$ cat config.mk
export PLATFORM = asap7
export DESIGN_NAME = opendap_apb_test_slave
export DESIGN_NICKNAME = d
export VERILOG_FILES = /design/src/rtl/opendap_apb_test_slave.sv
export SDC_FILE = /design/constraint.sdc
export NUM_CORES = 2
export LEC_CHECK = 0
export BUFFER_PORTS_ARGS = -buffer_cell BUFx4_ASAP7_75t_R
export CORE_MARGIN = 2
export CORE_UTILIZATION = 52
export CORNER = WC
export CTS_BUF_LIST = BUFx16f_ASAP7_75t_R
export DETAILED_ROUTE_END_ITERATION = 10
export PLACE_DENSITY = 0.7
export SYNTH_ARGS = -nofsm -noshare
export SYNTH_HDL_FRONTEND = slang
export SYNTH_SLANG_ARGS = --single-unit
export TNS_END_PERCENT = 30
$ cat constraint.sdc
# times in ps, capacitances in fF
create_clock -name swclk -period 770 [get_ports swclk]
set_input_delay 115.5 -clock swclk [delete_from_list [all_inputs] [get_ports swclk]]
set_output_delay 115.5 -clock swclk [all_outputs]
set_load 0.5 [all_outputs]
$ cat src/rtl/opendap_apb_test_slave.sv
// APB3 test completer for the Mem-AP downstream bus: ID register, scratch RAM,
// transfer counter, and bus-programmable wait-state / error-response injection.
module opendap_apb_test_slave #(
    parameter logic [31:0] ID_VALUE   = 32'h0da9_7e57,
    parameter int unsigned RAM_WORDS  = 64,
    parameter logic [7:0]  RESET_WAIT = 8'h00
) (
    input  logic        swclk,
    input  logic        rst_n_por,
    input  logic        psel,
    input  logic        penable,
    input  logic        pwrite,
    input  logic [31:0] paddr,
    input  logic [31:0] pwdata,
    output logic [31:0] prdata,
    output logic        pready,
    output logic        pslverr
);

    localparam int unsigned IDX_W     = (RAM_WORDS > 1) ? $clog2(RAM_WORDS) : 1;
    localparam logic [6:0]  RAM_LIMIT = 7'(RAM_WORDS);

    typedef enum logic {
        IDLE,
        ACCESS
    } state_e;

    state_e      state_q, state_d;
    logic [7:0]  wait_cnt_q, wait_cnt_d;
    logic [7:0]  wait_cfg_q, wait_cfg_d;
    logic        force_once_q, force_once_d;
    logic        err_ram_wr_q, err_ram_wr_d;
    logic [15:0] access_count_q, access_count_d;
    logic [31:0] last_addr_q, last_addr_d;
    logic [31:0] ram_q [RAM_WORDS];

    logic             sel_id, sel_wait, sel_err, sel_count, sel_last, sel_ram;
    logic [5:0]       ram_idx;
    logic [IDX_W-1:0] ram_ptr;
    logic             ram_oor;
    logic [31:0]      ram_rdata;
    logic [31:0]      read_data;
    logic             xfer_err;
    logic             complete;
    logic             wr_commit;
    logic             ram_we;

    // Decode from the low 12 address bits only, so the map aliases every 4 KiB.
    always_comb begin
        sel_id    = (paddr[11:2] == 10'h000);
        sel_wait  = (paddr[11:2] == 10'h001);
        sel_err   = (paddr[11:2] == 10'h002);
        sel_count = (paddr[11:2] == 10'h003);
        sel_last  = (paddr[11:2] == 10'h004);
        sel_ram   = (paddr[11:8] == 4'h1);
        ram_idx   = paddr[7:2];
        ram_ptr   = ram_idx[IDX_W-1:0];
        ram_oor   = sel_ram && ({1'b0, ram_idx} >= RAM_LIMIT);
    end

    always_comb begin
        ram_rdata = '0;
        if (!ram_oor) begin
            ram_rdata = ram_q[ram_ptr];
        end
    end

    always_comb begin
        read_data = paddr;
        if (sel_id) begin
            read_data = ID_VALUE;
        end else if (sel_wait) begin
            read_data = {24'd0, wait_cfg_q};
        end else if (sel_err) begin
            read_data = {30'd0, err_ram_wr_q, force_once_q};
        end else if (sel_count) begin
            read_data = {16'd0, access_count_q};
        end else if (sel_last) begin
            read_data = last_addr_q;
        end else if (sel_ram) begin
            read_data = ram_rdata;
        end
    end

    // Error sources listed in priority order; all of them merely set pslverr.
    always_comb begin
        xfer_err = 1'b0;
        if (force_once_q) begin
            xfer_err = 1'b1;
        end else if (paddr[1:0] != 2'b00) begin
            xfer_err = 1'b1;
        end else if (ram_oor) begin
            xfer_err = 1'b1;
        end else if (sel_ram && pwrite && err_ram_wr_q) begin
            xfer_err = 1'b1;
        end
    end

    always_comb begin
        state_d    = state_q;
        wait_cnt_d = wait_cnt_q;
        complete   = 1'b0;
        unique case (state_q)
            IDLE: begin
                if (psel && !penable) begin
                    state_d    = ACCESS;
                    wait_cnt_d = wait_cfg_q;
                end
            end
            ACCESS: begin
                if (!psel) begin
                    state_d = IDLE;
                end else if (penable) begin
                    if (wait_cnt_q != 8'd0) begin
                        wait_cnt_d = wait_cnt_q - 8'd1;
                    end else begin
                        complete = 1'b1;
                        state_d  = IDLE;
                    end
                end
            end
            default: state_d = IDLE;
        endcase
    end

    always_comb begin
        pready  = complete;
        pslverr = complete && xfer_err;
        prdata  = '0;
        if (complete && !pwrite && !xfer_err) begin
            prdata = read_data;
        end
    end

    // Counter bump and FORCE_ONCE clear come first so a same-cycle write overrides them.
    always_comb begin
        wait_cfg_d     = wait_cfg_q;
        force_once_d   = force_once_q;
        err_ram_wr_d   = err_ram_wr_q;
        access_count_d = access_count_q;
        last_addr_d    = last_addr_q;
        wr_commit      = complete && pwrite && !xfer_err;
        ram_we         = wr_commit && sel_ram;
        if (complete) begin
            access_count_d = access_count_q + 16'd1;
            last_addr_d    = paddr;
            force_once_d   = 1'b0;
        end
        if (wr_commit) begin
            if (sel_wait) begin
                wait_cfg_d = pwdata[7:0];
            end
            if (sel_err) begin
                force_once_d = pwdata[0];
                err_ram_wr_d = pwdata[1];
            end
            if (sel_count) begin
                access_count_d = '0;
            end
        end
    end

    always_ff @(posedge swclk or negedge rst_n_por) begin
        if (!rst_n_por) begin
            state_q        <= IDLE;
            wait_cnt_q     <= '0;
            wait_cfg_q     <= RESET_WAIT;
            force_once_q   <= 1'b0;
            err_ram_wr_q   <= 1'b0;
            access_count_q <= '0;
            last_addr_q    <= '0;
        end else begin
            state_q        <= state_d;
            wait_cnt_q     <= wait_cnt_d;
            wait_cfg_q     <= wait_cfg_d;
            force_once_q   <= force_once_d;
            err_ram_wr_q   <= err_ram_wr_d;
            access_count_q <= access_count_d;
            last_addr_q    <= last_addr_d;
        end
    end

    always_ff @(posedge swclk) begin
        if (ram_we) begin
            ram_q[ram_ptr] <= pwdata;
        end
    end

endmodule

* After elaboration in Yosys (flattened, before gate mapping)
Memories as Yosys holds them, arrays and structs flattened.
Index checks and enable logic that the tools add are counted.
** Word-level totals
- RAM bits :: 2048
- Output and inout port bits :: 34
- Flip-flop bits (word level) :: 67
- Input bits :: 69
- Memories :: 1
** Memories
- ram_q :: depth 64, bits a word 32, rd ports 1, clocked after Yosys merged registers in 0, write ports 1, RTL line 35 : logic [31:0] ram_q [RAM_WORDS];
** Operators by class
- Bitwise gates (word level) :: 1
- $add $sub $neg :: 2
- Mux-type cells :: 32
- Reductions and logical operators :: 18
- Equality and inequality tests :: 9
** Operators by type and width (number)
- 32-bit 2-to-1 mux :: 7
- 16-bit 2-to-1 mux :: 3
- 8-bit 2-to-1 mux :: 4
- 10-bit by 2-bit == test with 1-bit output (second input constant) :: 2
- 16-bit by 1-bit adder with 16-bit output (second input constant) :: 1
- 1-bit 2-to-1 mux :: 16
- 8-bit case mux with 2 select lines :: 1
- 10-bit by 1-bit == test with 1-bit output (second input constant) :: 1
- 10-bit by 3-bit == test with 1-bit output (second input constant) :: 1
- 10-bit zero test :: 1
- 1-bit logical AND :: 9
- 8-bit nonzero test :: 1
- 8-bit by 1-bit subtractor with 8-bit output (second input constant) :: 1
- 2-bit inequality test (second input constant) :: 3
- 4-bit by 1-bit == test with 1-bit output (second input constant) :: 1
- 2-bit AND reduction :: 2
- 4-bit AND reduction :: 1
- 1-bit zero test :: 3
- 2-bit by 1-bit inequality test with 1-bit output (second input constant) :: 1
- 1-bit case mux with 2 select lines :: 1
- 2-bit nonzero test :: 1
- 1-bit NOT :: 1

* Longest topological paths before layout
- Word-level depth :: 11
- Mapped depth :: 13
- Mapped depth without buffers :: 9

* Worst setup path before layout
Ideal clock, no wire load.
- Path type :: input-to-output
- Start :: in paddr[2]
- End :: out prdata[27]
- Data required time :: 654.5 ps
- Setup slack :: 56.4 ps
- Stages on the path :: 12
- Path buffers :: 4
- Arrival time :: 598.1 ps
- Cell sequence :: BUFx3 -> INVx2 -> BUFx3 -> BUFx2 -> OA211x2 -> OR3x1 -> OA211x2 -> OA33x2 -> AO21x1 -> AO21x1 -> AO32x1 -> BUFx2
** Between the ends
- Word-level cells in the longest chain between the ends :: 8
- Elaborated cells on any way between the ends :: 13
** RTL lines
- start: declaration :: RTL line 13 : input logic [31:0] paddr,
- memory read 64 x 32 bit
- 32-bit 2-to-1 mux :: RTL line 80 : end else if (sel_ram) begin
- 32-bit 2-to-1 mux :: RTL line 78 : end else if (sel_last) begin
- 32-bit 2-to-1 mux :: RTL line 76 : end else if (sel_count) begin
- 32-bit 2-to-1 mux :: RTL line 74 : end else if (sel_err) begin
- 32-bit 2-to-1 mux :: RTL line 72 : end else if (sel_wait) begin
- 32-bit 2-to-1 mux (*) :: RTL line 70 : if (sel_id) begin
- 32-bit 2-to-1 mux (*) :: RTL line 130 : if (complete && !pwrite && !xfer_err) begin
- end: declaration :: RTL line 15 : output logic [31:0] prdata,
Mark *: on every way between the ends. The rest lies on a longest branch, timed or not.

* Final worst setup path
- Start :: in paddr[2]
- End :: out prdata[5]
The elaborated chain is that of the path after synthesis.

==> metrics.yaml <==
synth_top_area_share_pct: 40.8
max_slew_margin_pct: 6.17
yosys_register_bits: 2115
dieHeight_um: 57.1
drive_gt1_share_pct: 34.0
place_inst: 11800
layout_commonest_cell: "NAND2x1"
slowest_delay_ps: 75
nNetsFinal: 11600
setup_ws_ps: -66.4
r2r-start: "wait_cnt_q[0]$_DFFE_PN0P_"
grt_pass1_vias: 94200
cp.buffers_inverters: 6
yosysSeqAreaShare_pct: 42.5
synth.avg_cell_area_um2: 0.127
placementRows: 195
detail_route.vias_per_cell: 9.22
p_switching_mw: 1.21
cts_buffers: 120
die_area_um2: 3260
ys_async_sr_fraction_pct: 3.17
clk_pin_slew_ps: 24
p_per_area_nw_per_um2: 3160
root_buffer: "BUFx16f"
initial_utilization_pct: 52.5
place_hpwl_um: 29300
cp-start-kind: "input pin"
synth_flop_cell: "DFFHQNx1"
syn_area_um2: 1460
insertion_delay_ps: 169
ioPinCount: 103
port_buffers: 102
place.gp.congestion: 0.643
drc: 0
timing.final.max_slew_violations: 0
ys_types: 48
power_frac_comb_pct: 9.8
setup_viol: 32
ir_worst_vdd_v: 0.00314
crit_arrival_ps: 721
diodes: 0
grt.total_usage_pct: 15.9
overflow: 0
hold-worst-slack_ps: 13.2
yosys-top-cells-area: "DFFHQNx1 41%, NAND2x1 13%, OA21x2 10%"
outcome: "finished with violations"
vias: 113000
dr.pass1.iters: 6
violations: "negative setup slack"
power_frac_seq_pct: 52.2
core-area_um2: 2790
grt_pass1_wl_um: 63100
hold_viol: 0
finalCritPeriodShare_pct: 109
clkSinkCount: 2115
crit_required_ps: 655
cts_max_level: 3
synth_warnings: 1
initialDrtViolationCount: 3159
timing.rr.end: "ram_q[52][20]$_DFFE_PP_"
cp_slowest_cell: "OA211x2"
nFillCells: 13700
clockPowerShare_pct: 38.0
switching_share_pct: 24.7
final_cell_mix: "2104 x NAND2x1, 2048 x DFFHQNx1, 1480 x OA21x2, 1011 x INVx1, 881 x AO21x1"
min_period_ps: 836
critPathMaxFanout: 8
hp-class: "input pin to async pin"
final.setup_skew_ps: 24.1
synthCells: 11500
area_delta_synth_final_pct: 6.20
final_cells: 12200
die_w_um: 57.1
drtAntennaViolNets: 0
reg2reg_slack_ps: 10
finalWirelength_um: 45900
wire_per_inst_um: 3.76
rsz0062_at_grt: "yes"
cp-end-kind: "output pin"
worst-r2r-cell-count: 11
crit_type: "input pin to output pin"
leakagePower_nw: 21100
fmax_mhz: 1200
cts_tree: "built"
p_total_mw: 4.91
grt_max_degree: 87
p_int_mw: 3.67
cap_violations: 0
worstMarginPinSlew_ps: 300
crit_family: "compound AO/OA/AOI/OAI gates"
synth_top_cell_by_area: "DFFHQNx1"
worstPathCellList: "BUFx16f > BUFx12f > NOR2x2 > BUFx6f > BUFx12f > BUFx3 > AO222x2 > OA221x2 > OR3x1 > OA211x2 > OA21x2 > OA211x2 > BUFx6f"
clk_path_buf_depth: 4
## final cells by class
| type | instances | area [um^2] | area share, % |
|---|---|---|---|
| repair inverters | 1 | 0.117 | 0.00750 |
| clock inverters | 91 | 5.99 | 0.385 |
| flip-flops and latches | 2115 | 623 | 40.0 |
| multi-input cells | 7208 | 710 | 45.7 |
| repair buffers | 1002 | 110 | 7.09 |
| tie cells | 67 | 2.93 | 0.189 |
| clock buffers | 129 | 41.4 | 2.66 |
| well taps | 587 | 17.1 | 1.10 |
| inverters | 997 | 44.0 | 2.83 |
## registers in the layout, indices dropped and copies added (netlist names)
register        count
force_once_q        1
err_ram_wr_q        1
access_count_q     16
state_q             1
wait_cfg_q          8
ram_q            2048
last_addr_q        32
wait_cnt_q          8
## worst max-delay path by stage
stage / start / endpoint / slack, ps / depth (start not counted)
2_1_floorplan: paddr[2] / prdata[27] / 56 / 12
3_3_place_gp: paddr[3] / prdata[26] / -119 / 13
3_5_place_dp: paddr[3] / prdata[26] / -123 / 13
4_1_cts: paddr[2] / prdata[19] / -64 / 11
5_1_grt: paddr[2] / prdata[26] / -64 / 14
6_report: paddr[2] / prdata[5] / -66 / 13
## per-layer routing
metal | global-route usage [%] | wire length (um) | up-vias
M1 | - | - | 38700
M7 | 0.178 | 59 | -
M4 | 6.13 | 7710 | 950
M3 | 32.0 | 21700 | 10300
M6 | 0.0224 | 36 | 6
M5 | 4.32 | 1950 | 30
M2 | 35.3 | 14400 | 62600
## per-stage QoR
step | worst slack, ps | util [%] | TNS (ps) | area [um^2]
4_1_cts | -64.3 | 55.4 | -1320 | 1540
6_report | -66.4 | 55.7 | -1448 | 1550
5_1_grt | -64.3 | 55.7 | -1576 | 1550
3_3_place_gp | -119 | 53.1 | -2820 | 1480
3_5_place_dp | -123 | 53.1 | -3233 | 1480
2_1_floorplan | 56.4 | - | 0 | 1470
## cell families after synthesis
kind of cell              share of synthesized area [%]
xor gates and xnor gates                         0.0767
AOI/OAI and AO/OA                                  26.9
and+or+nand+nor                                    21.5
other                                           0.00299
buffers and inverters                              9.05
DFF                                                42.5
## repair_timing
action / 4_1_cts / 5_1_grt
setup buffers: 58 / 45
gates cloned: 13 / 12
pin swaps: 80 / 88
endpoints found under the hold margin: 74 / 0
hold buffers: 33 / 0
setup endpoints to repair: 74 / 51
## worst min-delay path, stage by stage
cell and delay [ps]:
BUFx2 19, BUFx4 35, BUFx8 58
## power by group through the flow
| stage | Combinational, mW | Sequential (mW) | Clock [mW] |
|---|---|---|---|
| final | 0.482 | 2.56 | 1.86 |
| after global routing | 0.489 | 2.56 | 1.92 |
| after CTS | 0.460 | 2.56 | 1.85 |
| after detailed placement | 0.436 | 2.65 | 0 |
| after global placement | 0.435 | 2.65 | 0 |
| after floorplan | 0.312 | 2.65 | 0 |
## Yosys cell counts, drive strengths merged (15+ instances only)
master	count
AO222	35
AO221	110
OA211	709
OR4	15
AOI22	16
AND3	823
AOI21	26
OA33	27
AND2	131
OA22	43
NOR2	115
DFFHQN	2048
OAI21	35
NAND2	2116
AO21	987
INV	997
OA21	1480
DFFASRHQN	67
OR3	286
OA222	27
OA221	45
OR2	58
BUF	1166
OAI22	50
Note: power is estimated with default switching activity, not from simulation.
